===== config.mk =====
export PLATFORM = ihp-sg13g2
export DESIGN_NAME = serial_addsub_ctrl
export DESIGN_NICKNAME = d
export VERILOG_FILES = /design/src/rtl/serial_addsub_ctrl.sv
export SDC_FILE = /design/constraint.sdc
export NUM_CORES = 1
export LEC_CHECK = 0
export BUFFER_PORTS_ARGS = -buffer_cell sg13g2_buf_4
export CAP_MARGIN = 20
export CELL_PAD_IN_SITES_DETAIL_PLACEMENT = 0
export CELL_PAD_IN_SITES_GLOBAL_PLACEMENT = 1
export CORE_MARGIN = 20
export CORE_UTILIZATION = 46
export DETAILED_ROUTE_END_ITERATION = 10
export HOLD_SLACK_MARGIN = 0.15
export PLACE_DENSITY_LB_ADDON = 0.2
export SLEW_MARGIN = 20
export SYNTH_ARGS = -nofsm -noshare
export SYNTH_HDL_FRONTEND = slang
export SYNTH_SLANG_ARGS = --single-unit

===== constraint.sdc =====
create_clock -name clk -period 1.1 [get_ports clk]
set_clock_uncertainty 0.2 [all_clocks]
set_input_delay 0.055 -clock clk [delete_from_list [all_inputs] [get_ports clk]]
set_output_delay 0.055 -clock clk [all_outputs]
set_load 0.01 [all_outputs]

===== src/rtl/serial_addsub_ctrl.sv =====
// serial_addsub_ctrl -- bit-serial add/subtract controller.
//
// Captures two WIDTH-bit operands on an accepted start. It then pushes them
// LSB-first through one NAND-built full adder, one bit per clock, with a
// registered carry loop. The assembled result is published together with a
// one-cycle done pulse.
//
// Optional feature macro: SERIAL_ADDSUB_OVF_EN
//   defined   -> signed overflow is computed at the final bit
//   undefined -> ovf is tied to 0 and no overflow logic is built
//
// Ports:
//   clk        rising-edge clock
//   rst_n      asynchronous active-low reset
//   start      request, sampled only in IDLE
//   sub        0 = A+B, 1 = A-B (captured with start)
//   op_a,op_b  operands (captured with start)
//   busy       high while the serial run is in progress
//   done       one-cycle pulse, result valid
//   result     sum/difference, held until the next run completes
//   carry_out  final carry (for sub: 1 = no borrow)
//   ovf        signed overflow (0 when the macro is undefined)

module full_adder_nand (
  input  logic a,
  input  logic b,
  input  logic cin,
  output logic sum,
  output logic cout
);
  logic n1, n2, n3, x1, n4, n5, n6;

  assign n1   = ~(a & b);
  assign n2   = ~(a & n1);
  assign n3   = ~(b & n1);
  assign x1   = ~(n2 & n3);   // a ^ b
  assign n4   = ~(x1 & cin);
  assign n5   = ~(x1 & n4);
  assign n6   = ~(cin & n4);
  assign sum  = ~(n5 & n6);   // a ^ b ^ cin
  assign cout = ~(n1 & n4);   // a&b | cin&(a^b)
endmodule

module serial_addsub_ctrl #(
  parameter int WIDTH = 8
) (
  input  logic             clk,
  input  logic             rst_n,
  input  logic             start,
  input  logic             sub,
  input  logic [WIDTH-1:0] op_a,
  input  logic [WIDTH-1:0] op_b,
  output logic             busy,
  output logic             done,
  output logic [WIDTH-1:0] result,
  output logic             carry_out,
  output logic             ovf
);
  localparam int CW = (WIDTH > 1) ? $clog2(WIDTH) : 1;
  localparam logic [CW-1:0] LAST = CW'(WIDTH - 1);

  typedef enum logic [1:0] {
    IDLE = 2'd0,
    RUN  = 2'd1,
    DONE = 2'd2
  } state_t;

  state_t state, next_state;

  logic [WIDTH-1:0] sh_a, sh_b, result_sr;
  logic [CW-1:0]    cnt;
  logic             cy;
  logic             fa_sum, fa_cout;
  logic             accept, last_bit;

  full_adder_nand u_fa (
    .a    (sh_a[0]),
    .b    (sh_b[0]),
    .cin  (cy),
    .sum  (fa_sum),
    .cout (fa_cout)
  );

  always_ff @(posedge clk or negedge rst_n) begin
    if (!rst_n) state <= IDLE;
    else        state <= next_state;
  end

  always_comb begin
    next_state = state;
    busy       = 1'b0;
    done       = 1'b0;
    accept     = 1'b0;
    last_bit   = 1'b0;
    unique case (state)
      IDLE: begin
        if (start) begin
          accept     = 1'b1;
          next_state = RUN;
        end
      end
      RUN: begin
        busy = 1'b1;
        if (cnt == LAST) begin
          last_bit   = 1'b1;
          next_state = DONE;
        end
      end
      DONE: begin
        done       = 1'b1;
        next_state = IDLE;
      end
      default: next_state = IDLE;
    endcase
  end

  // Subtraction is A + ~B + 1: B is inverted at capture, the +1 enters
  // through the initial carry.
  always_ff @(posedge clk or negedge rst_n) begin
    if (!rst_n) begin
      sh_a      <= '0;
      sh_b      <= '0;
      result_sr <= '0;
      cnt       <= '0;
      cy        <= 1'b0;
      result    <= '0;
      carry_out <= 1'b0;
    end else if (accept) begin
      sh_a <= op_a;
      sh_b <= op_b ^ {WIDTH{sub}};
      cy   <= sub;
      cnt  <= '0;
    end else if (state == RUN) begin
      sh_a      <= sh_a >> 1;
      sh_b      <= sh_b >> 1;
      result_sr <= {fa_sum, result_sr[WIDTH-1:1]};
      cy        <= fa_cout;
      cnt       <= cnt + 1'b1;
      if (last_bit) begin
        result    <= {fa_sum, result_sr[WIDTH-1:1]};
        carry_out <= fa_cout;
      end
    end
  end

`ifdef SERIAL_ADDSUB_OVF_EN
  // During the last bit, cy holds the carry into the MSB; ovf is carry-in
  // versus carry-out of the MSB.
  always_ff @(posedge clk or negedge rst_n) begin
    if (!rst_n)        ovf <= 1'b0;
    else if (last_bit) ovf <= cy ^ fa_cout;
  end
`else
  assign ovf = 1'b0;
`endif

endmodule


==> run_results.csv, run 1 <==
group,metric,value,unit
status,outcome,"finished clean",
global_routing,grt_max_degree,9,
layout,final_util,0.740,
layout,antennaDiodeCount,0,
floorplanning,fp.coreArea,6630,um2
cts,ctsHtreeMaxLevel,3,
power_and_ir_drop,ir_worst_vdd,0.00696,V
synthesis,ys_seq_area_frac,0.572,
layout,fin_nets,292,
route,firstDrtPassIters,4,
layout,final_area,4900,um2
floorplanning,tapCellCount,0,
route,drt_iter0_drc,95,
sta,rsz0062_at_grt,"yes",
route,viasPerCell,5.77,
sta,worstMarginPinSlew,0.229,ns
route,totalWireLength,6210,um
worst_setup_path,endpoint_kind,"flop",
floorplanning,die_width,124,um
synthesis,synth.distinct_cells,28,
placement,hpwl,4260,um
cts,clk_latency,0.22,ns
sta,fin_crit_sh,0.979,
worst_setup_path,crit_arrival,0.96,ns
worst_setup_path,crit_type,"flop to flop",
sta,finalHoldViolations,0,
synthesis,syn_avg_cell_area,21.0,um2
cts,clockBufferDepth,2,
placement,place_congestion,0.503,
global_routing,grt_pass1_wl,10000,um
run,drv_cap,0,
sta,drv_fanout,0,
route,vias,1569,
sta,slew-limit-headroom,0.909,
global_routing,grt-ovfl-total,0,
global_routing,first_global_vias,1643,
sta,finalCriticalPeriod,1.08,ns
layout,final_cells,272,
synthesis,ys_seq_elements,38,
route,ant_nets,0,
route,post-route-drc-count,0,
layout,drive_gt1_frac,0.239,
cts,cts_tree,"done",
placement,dpl_cell_area,3820,um2
layout,final_common_cell,"dlygate4sd3_1",
placement,place_inst,205,
synthesis,syn_nets,175,
layout,register_area,1870,um2
layout,layout_common_cells,"50 x dlygate4sd3_1, 40 x buf_4, 35 x dfrbpq_1",
floorplanning,ios,32,
floorplanning,row_count,21,
global_routing,antenna_found_initial,0,
layout,area_growth,50.7,%
synthesis,ys_warn_count,1,
route,post_drt_wl_per_cell,22.8,um
min_path,hold_class,"flop to flop",
sta,setup_viol,0,
synthesis,synthesis.area,3260,um2
sta,fmax,929,MHz
sta,setup_tns,0,ns
cts,clock-root-buffer,"buf_4",
cts,cts_buffers,9,
floorplanning,die_y,124,um
floorplanning,start_util,0.491,
layout,fillerInstances,280,
sta,holdWs,0.154,ns
floorplanning,dieArea,15400,um2
sta,slew_violations,0,
cts,clkTransAtPathRegs,0.04,ns
layout,multi_input_area,1190,um2
worst_setup_path,cp-start-kind,"flop",
cts,clock-sinks,38,
worst_setup_path,worstPathRequired,0.99,ns
power_and_ir_drop,leakagePower,0.157,uW
synthesis,syn_inst,155,
global_routing,grt_use_total,0.0571,
power_and_ir_drop,p_per_area,1180,nW/um2
worst_setup_path,cp_max_fo,7,
placement,portBuffers,30,
-- Yosys cell counts --
cell / count / area share
xnor2_1: 2 / 0.0089
inv_2: 1 / 0.0022
mux2_1: 18 / 0.10
nor2_1: 4 / 0.0089
nand2b_1: 1 / 0.0028
and3_1: 1 / 0.0039
dfrbpq_1: 38 / 0.57
buf_4: 2 / 0.0089
nor3_1: 1 / 0.0028
nand2_1: 1 / 0.0022
buf_16: 1 / 0.014
buf_2: 3 / 0.0084
or2_1: 1 / 0.0028
nand3_1: 1 / 0.0028
inv_1: 4 / 0.0067
nor4_2: 1 / 0.0067
nor2_2: 1 / 0.0033
nor2b_1: 2 / 0.0056
tielo: 1 / 0.0022
buf_8: 2 / 0.014
xor2_1: 8 / 0.036
o21ai_1: 31 / 0.086
buf_1: 3 / 0.0067
nor2b_2: 3 / 0.012
a22oi_1: 20 / 0.067
nand2_2: 1 / 0.0033
nand3b_1: 1 / 0.0039
a21oi_1: 2 / 0.0056
-- repair_timing --
| item | CTS | global route |
|---|---|---|
| pin swaps | 0 | 1 |
| setup buffers | 1 | 5 |
| endpoints found under the setup margin | 8 | 21 |
| endpoints found under the hold margin | 76 | 0 |
| gates resized for setup | 8 | 8 |
| hold buffers | 51 | 0 |
-- final timing paths --
| check | startpoint | endpoint | slack, ns | depth (start not counted) |
|---|---|---|---|---|
| worst max-delay path | state[0] | sh_a[0] | 0.02 | 6 |
| worst min-delay path | sh_a[5] | sh_a[4] | 0.15 | 2 |
| worst max register to register | state[0] | sh_a[0] | 0.02 | 6 |
| worst min register to register | sh_a[5] | sh_a[4] | 0.15 | 2 |
| max in group asynchronous | rst_n | result_sr[5] | 0.21 | 3 |
| min in group asynchronous | rst_n | cnt[0] | 0.32 | 3 |
-- per-stage QoR --
stage / power, uW / setup slack [ns]
after floorplan: 3890 / 0.0399
after global placement: 4410 / -0.0154
after detailed placement: 4450 / -0.0382
after CTS: 5720 / 0.0145
after global routing: 6070 / -0.0104
final: 5790 / 0.0232
-- layer usage --
metal / vias to the layer above / GRT usage / wire length, um
Metal5: - / 0 / 0
Metal3: 20 / 0.0834 / 2500
Metal4: 0 / 0 / 75
Metal2: 725 / 0.154 / 3630
Metal1: 824 / - / -
-- power by group --
group | switching, uW | internal (uW)
clock network | 306 | 305
registers | 188 | 2710
logic | 781 | 1500
-- cell families after synthesis --
logic type / share of synthesized area
compound gates: 0.159
flops: 0.572
simple gates: 0.0608
mux: 0.100
buf+inv: 0.0613
xor+xnor: 0.0446
other cells: 0.00223
-- critical path: stages (launching register included) --
cell and delay [ns]:
dfrbpq_2 0.20, buf_8 0.08, nor2b_2 0.12, buf_1 0.11
buf_2 0.10, a22oi_1 0.07, o21ai_1 0.06
-- flip-flops by register name, summed over array words and instances, names as in the netlist --
| signal | cells |
|---|---|
| carry_out | 1 |
| cnt | 3 |
| cy | 1 |
| result | 8 |
| result_sr | 7 |
| sh_a | 8 |
| sh_b | 8 |
| state | 2 |
-- layout make-up --
type,instances,area share
tie cells,1,0.00148
multi-input cells,100,0.243
repair buffers,117,0.340
inverters,5,0.00592
flip-flops and latches,38,0.381
clock inverters,2,0.00222
clock buffers,9,0.0266
Power figures use the tool's default switching activity.
==> run 2, diff against run 1 <==
==> constraint.sdc (replaced) <==
create_clock -name clk -period 1.1 [get_ports clk]
set_clock_uncertainty 0.2 [all_clocks]
set_input_delay 0.055 -clock clk [delete_from_list [all_inputs] [get_ports clk]]
set_output_delay 0.055 -clock clk [all_outputs]
set_load 0.02 [all_outputs]
==> run 2 against run 1 <==
Effect of this change:
- the run now ends with negative setup slack unresolved
- maximum frequency shrank 4.3%
- clock-buffer cell count is the same
- core utilization grew 0.96 points
- largest power group unchanged
- total power grew 2.3%
- sequential power is essentially flat
- setup slack lost 0.048 ns
- routed wire length grew 8.4%
- register-to-register slack lost 0.05 ns
==> run_results.csv, run 2 (synthesized netlist as in run 1, its figures left out) <==
group,metric,value,unit
worst_setup_path,cp-start-kind,"flop",
layout,final_common_cell,"dlygate4sd3_1",
layout,register_area,1870,um2
worst_setup_path,regToRegSetupSlack,-0.02,ns
cts,ctsHtreeMaxLevel,3,
cts,clk_latency,0.23,ns
cts,cts_buffers,9,
sta,fin_crit_sh,1.02,
floorplanning,ios,32,
worst_setup_path,crit_arrival,1.03,ns
min_path,hold_class,"flop to flop",
min_path,hp-start,"sh_a[5]",
worst_setup_path,cp_max_fo,5,
sta,finalHoldViolations,0,
placement,hpwl,4370,um
floorplanning,die_y,124,um
cts,clockBufferDepth,2,
worst_setup_path,worstReg2RegStart,"state[0]",
layout,layout_common_cells,"51 x dlygate4sd3_1, 39 x buf_4, 35 x dfrbpq_1",
sta,fin_ws,-0.0249,ns
route,totalWireLength,6730,um
sta,worstMarginPinSlew,0.240,ns
power_and_ir_drop,leakagePower,0.154,uW
global_routing,grt_max_degree,9,
placement,pre_cts_ws,-0.0133,ns
placement,portBuffers,30,
global_routing,grt-ovfl-total,0,
route,vias,1643,
worst_setup_path,endpoint_kind,"flop",
layout,drive_gt1_frac,0.249,
worst_setup_path,startpoint,"state[0]",
worst_setup_path,worstPathCellList,"buf_2 -> buf_4 -> nor2_2 -> buf_8 -> o21ai_1 -> and3_1",
sta,finalCriticalPeriod,1.12,ns
route,wl_metal2,3820,um
global_routing,first_global_vias,1766,
power_and_ir_drop,p_per_area,1190,nW/um2
global_routing,grt_pass1_wl,10800,um
layout,reg_top3,"result x8, sh_a x8, sh_b x8",
cts,cts_tree,"done",
sta,holdWs,0.154,ns
cts,clock-root-buffer,"buf_4",
floorplanning,tapCellCount,0,
worst_setup_path,r2r_end,"cy",
sta,setup_tns,-0.0249,ns
route,ant_nets,0,
floorplanning,row_count,21,
status,outcome,"complete, but fails checks",
layout,fillerInstances,282,
global_routing,antenna_found_initial,0,
route,post-route-drc-count,0,
sta,fmax,889,MHz
route,post_drt_wl_per_cell,24.3,um
floorplanning,fp.coreArea,6630,um2
power_and_ir_drop,ir_worst_vdd,0.00757,V
layout,fin_nets,297,
placement,place_congestion,0.504,
global_routing,grt_use_total,0.0621,
worst_setup_path,worstPathRequired,1.01,ns
sta,slew-limit-headroom,0.904,
floorplanning,die_width,124,um
worst_setup_path,crit_path_end,"cy",
worst_setup_path,slowest_delay,0.20,ns
run,drv_cap,0,
layout,area_growth,52.6,%
floorplanning,start_util,0.491,
route,wl_metal4,272,um
power_and_ir_drop,total_power,5930,uW
layout,final_cells,277,
worst_setup_path,rr_worst_depth,6,
cts,clock-sinks,38,
route,firstDrtPassIters,4,
status,violations,"negative setup slack",
route,wl_metal3,2640,um
layout,antennaDiodeCount,0,
sta,setup_viol,1,
route,drt_iter0_drc,131,
sta,slew_violations,0,
worst_setup_path,crit_type,"flop to flop",
cts,clkTransAtPathRegs,0.04,ns
floorplanning,dieArea,15400,um2
sta,rsz0062_at_grt,"yes",
route,viasPerCell,5.93,
layout,multi_input_area,1190,um2
sta,drv_fanout,0,
worst_setup_path,cp_slowest_cell,"dfrbpq_2",
placement,place_inst,205,
==> run 2: how the worst min path moves through the flow <==
stage | slack [ns] | cells after the start | to
3_5_place_dp | 0.04 | 3 | sh_a[7]
4_1_cts | 0.15 | 2 | sh_a[3]
6_report | 0.15 | 2 | sh_a[4]
3_3_place_gp | 0.03 | 3 | sh_a[7]
5_1_grt | 0.17 | 2 | sh_b[6]
2_1_floorplan | -0.05 | 0 | carry_out
==> run 2: report_power, final <==
part	internal, uW	total [uW]	switching, uW
Clock	305	610	305
Combinational	1530	2420	894
Sequential	2710	2900	183
Total	4550	5930	1380
==> run 2: timing repair <==
| item | in CTS | in global routing |
|---|---|---|
| setup buffers | 6 | 4 |
| setup endpoints to repair | 18 | 23 |
| pin swaps | 1 | 1 |
| hold buffers | 51 | 0 |
| resized for setup | 7 | 9 |
| hold endpoints to repair | 65 | 0 |
==> run 2: metal layers <==
layer / track usage / vias to the layer above / part of all wire
Metal5: 0 / - / 0
Metal4: 0.00121 / 0 / 0.040
Metal3: 0.0900 / 49 / 0.39
Metal2: 0.167 / 759 / 0.57
Metal1: - / 835 / -
==> run 2: cell type report <==
class / instances / area share
clock inverter: 2 / 0.00219
clock buffer: 9 / 0.0263
tie: 1 / 0.00146
sequential: 38 / 0.376
multi-input combinational: 100 / 0.240
timing repair buffer: 122 / 0.348
inverter: 5 / 0.00584
==> run 2: stage by stage <==
| step | utilization | cell area (um2) |
|---|---|---|
| after floorplan | - | 3260 |
| after global placement | 0.574 | 3800 |
| after detailed placement | 0.574 | 3800 |
| after CTS | 0.738 | 4890 |
| after global routing | 0.749 | 4970 |
| final | 0.749 | 4970 |
==> run 2: critical path, delay by kind of cell (launching register included) <==
kind | cells | cell delay, ns
flip-flops | 1 | 0.20
AND/OR/NAND/NOR | 2 | 0.22
buffers and inverters | 3 | 0.27
AO/OA/AOI/OAI | 1 | 0.12
==> run 3, diff against run 2 <==
--- a/config.mk
+++ b/config.mk
@@ -5,12 +5,13 @@
 export SDC_FILE = /design/constraint.sdc
 export NUM_CORES = 1
 export LEC_CHECK = 0
+export ABC_AREA = 1
 export BUFFER_PORTS_ARGS = -buffer_cell sg13g2_buf_4
 export CAP_MARGIN = 20
 export CELL_PAD_IN_SITES_DETAIL_PLACEMENT = 0
 export CELL_PAD_IN_SITES_GLOBAL_PLACEMENT = 1
 export CORE_MARGIN = 20
-export CORE_UTILIZATION = 46
+export CORE_UTILIZATION = 44
 export DETAILED_ROUTE_END_ITERATION = 10
 export HOLD_SLACK_MARGIN = 0.15
 export PLACE_DENSITY_LB_ADDON = 0.2
==> run 3 against run 2 <==
Effect of this change:
- via count is 2.1% lower
- highest routed layer unchanged
- cell count increased by 13%
- maximum frequency up 6.3%
- clock power up 2%
- hold slack improved by 0.0015 ns
- total power is 2.2% lower
- the run now ends clean
- synthesized area decreased by 3.4%
==> run_results.csv, run 3 <==
group,metric,value,unit
layout,fillerInstances,295,
sta,finalHoldViolations,0,
layout,area_growth,55.3,%
cts,ctsHtreeMaxLevel,3,
worst_setup_path,crit_arrival,0.96,ns
sta,slew-limit-headroom,0.911,
power_and_ir_drop,ir_worst_vdd,0.0216,V
worst_setup_path,cp-start-kind,"input port",
synthesis,yosys.area.top_type_share,0.592,
layout,final_cells,313,
route,totalWireLength,6260,um
synthesis,synth-main-ff-cell,"dfrbpq_1",
sta,fmax,945,MHz
synthesis,ys_seq_elements,38,
synthesis,synth.most_common_cell,"nand2_1",
synthesis,synth_area_leaders,"dfrbpq_1 59%, nand2_1 15%, nand3_1 4.6%",
synthesis,ys_warn_count,1,
layout,fin_nets,333,
power_and_ir_drop,combPwrFrac,0.400,
global_routing,antenna_found_initial,0,
sta,setup_tns,0,ns
cts,cts_buffers,9,
route,post_drt_wl_per_cell,20.0,um
sta,worstMarginPinSlew,0.224,ns
worst_setup_path,endpoint_kind,"flop",
floorplanning,start_util,0.472,
synthesis,synth.distinct_cells,15,
sta,slew_violations,0,
cts,clock-sinks,38,
power_and_ir_drop,switching_power,1420,uW
layout,antennaDiodeCount,0,
global_routing,grt_use_total,0.0578,
global_routing,grt_max_degree,9,
cts,clockBufferDepth,2,
power_and_ir_drop,p_per_area,1190,nW/um2
sta,finalCriticalPeriod,1.06,ns
floorplanning,die_y,125,um
cts,clk_latency,0.22,ns
placement,place_inst,239,
power_and_ir_drop,internal_power,4370,uW
route,drt_iter0_drc,98,
status,outcome,"finished clean",
route,firstDrtPassIters,4,
floorplanning,row_count,21,
sta,fin_crit_sh,0.962,
cts,cts_tree,"done",
route,viasPerCell,5.14,
power_and_ir_drop,leakagePower,0.157,uW
power_and_ir_drop,swShare,0.245,
placement,hpwl,4100,um
synthesis,synth_commonest_cells,"66 x nand2_1, 38 x dfrbpq_1, 18 x inv_1",
floorplanning,fp.coreArea,6670,um2
global_routing,first_global_vias,1677,
run,drv_cap,0,
synthesis,syn_inst,195,
layout,reg_top3,"result x8, sh_a x8, sh_b x8",
floorplanning,ios,32,
cts,clkTransAtPathRegs,0.04,ns
global_routing,grt_pass1_wl,10000,um
min_path,hold_class,"flop to flop",
worst_setup_path,crit_type,"input port to flop",
power_and_ir_drop,total_power,5800,uW
synthesis,syn_avg_cell_area,16.1,um2
synthesis,synth_top_area_cell,"dfrbpq_1",
cts,clock-root-buffer,"buf_4",
synthesis,syn_nets,215,
placement,portBuffers,30,
layout,layout_common_cells,"64 x nand2_1, 55 x dlygate4sd3_1, 38 x buf_4",
floorplanning,dieArea,15500,um2
route,vias,1609,
worst_setup_path,worstPathRequired,1.00,ns
floorplanning,die_width,125,um
route,ant_nets,0,
floorplanning,tapCellCount,0,
power_and_ir_drop,pwr-share-clk,0.107,
placement,place_congestion,0.504,
layout,drive_gt1_frac,0.192,
sta,setup_viol,0,
global_routing,grt-ovfl-total,0,
layout,final_common_cell,"nand2_1",
sta,drv_fanout,0,
synthesis,synthesis.area,3140,um2
worst_setup_path,cp_max_fo,5,
synthesis,ys_seq_area_frac,0.592,
power_and_ir_drop,p_seq_frac,0.493,
route,post-route-drc-count,0,
## run 3: changes by cell type in the layout (fill, tap and decap cells not counted), moves of 4 or more
cell | before | now
nand2_1 | 1 | 64
o21ai_1 | 31 | 12
mux2_1 | 18 | 0
dlygate4sd3_1 | 51 | 55
a22oi_1 | 20 | 0
buf_2 | 9 | 3
a21oi_1 | 2 | 10
nor2_1 | 3 | 12
nand3_1 | 1 | 16
nor2b_2 | 4 | 0
inv_1 | 6 | 16
## run 3: cell type report
class / count / area (um2) / area share
Sequential cell: 38 / 1870 / 0.382
Timing Repair Buffer: 116 / 1670 / 0.342
Multi-Input combinational cell: 129 / 1090 / 0.224
Clock buffer: 9 / 131 / 0.0267
Inverter: 18 / 105 / 0.0215
Clock inverter: 2 / 10.9 / 0.00223
Tie cell: 1 / 7.26 / 0.00149
## run 3: cells by family (layout without fill, tap and decap cells)
group,Yosys count,in the layout,share of synthesized area
other,1,1,0.00231
AOI/OAI and AO/OA,24,24,0.0704
and+or+nand+nor,97,97,0.236
DFF,38,38,0.592
xor gates and xnor gates,8,8,0.0369
buffers and inverters,27,145,0.0623
## run 3: power groups by stage
stage / Combinational (uW) / Clock (uW) / Sequential [uW]
after CTS: 2210 / 628 / 2830
after floorplan: 727 / 0 / 2970
after detailed placement: 1380 / 0 / 2940
final: 2320 / 620 / 2860
after global routing: 2530 / 685 / 2890
after global placement: 1340 / 0 / 2920
## run 3: metrics by stage
stage | hold slack, ns | utilization | setup slack (ns) | instance area (um2)
after floorplan | -0.0480 | - | 0.0857 | 3140
after global placement | 0.0311 | 0.556 | 0.0600 | 3710
after detailed placement | 0.0441 | 0.556 | -0.0179 | 3710
after CTS | 0.150 | 0.720 | 0.00521 | 4800
after global routing | 0.165 | 0.733 | -0.00857 | 4880
final | 0.156 | 0.733 | 0.0420 | 4880
## run 3: worst max-delay path: stages
cell           delay [ns]
dlygate4sd3_1        0.36
buf_4                0.08
o21ai_1              0.11
buf_2                0.13
buf_2                0.10
nand2_1              0.06
nand3_1              0.05
## run 3: worst paths after layout
check,start,endpoint,slack [ns],cells past startpoint
setup / recovery,start,sh_b[0],0.04,7
hold / removal,cnt[1],cnt[1],0.16,1
setup reg to reg,state[0],result[3],0.05,7
hold reg to reg,cnt[1],cnt[1],0.16,1
max in group asynchronous,rst_n,result_sr[5],0.21,3
min in group asynchronous,rst_n,sh_a[0],0.20,2
## run 3: layer usage
layer   global-route usage  wire, um  up-vias
Metal1                   -         -      879
Metal4                   0       102        0
Metal3              0.0838      2600       22
Metal5                   0         0        -
Metal2               0.157      3560      708
## run 3: timing repair
action                                  in CTS  in global routing
endpoints found under the hold margin       75                  0
setup buffers                                1                  7
pin swaps                                    1                  2
endpoints found under the setup margin       5                 19
hold buffers                                55                  0
gates resized for setup                      7                 10
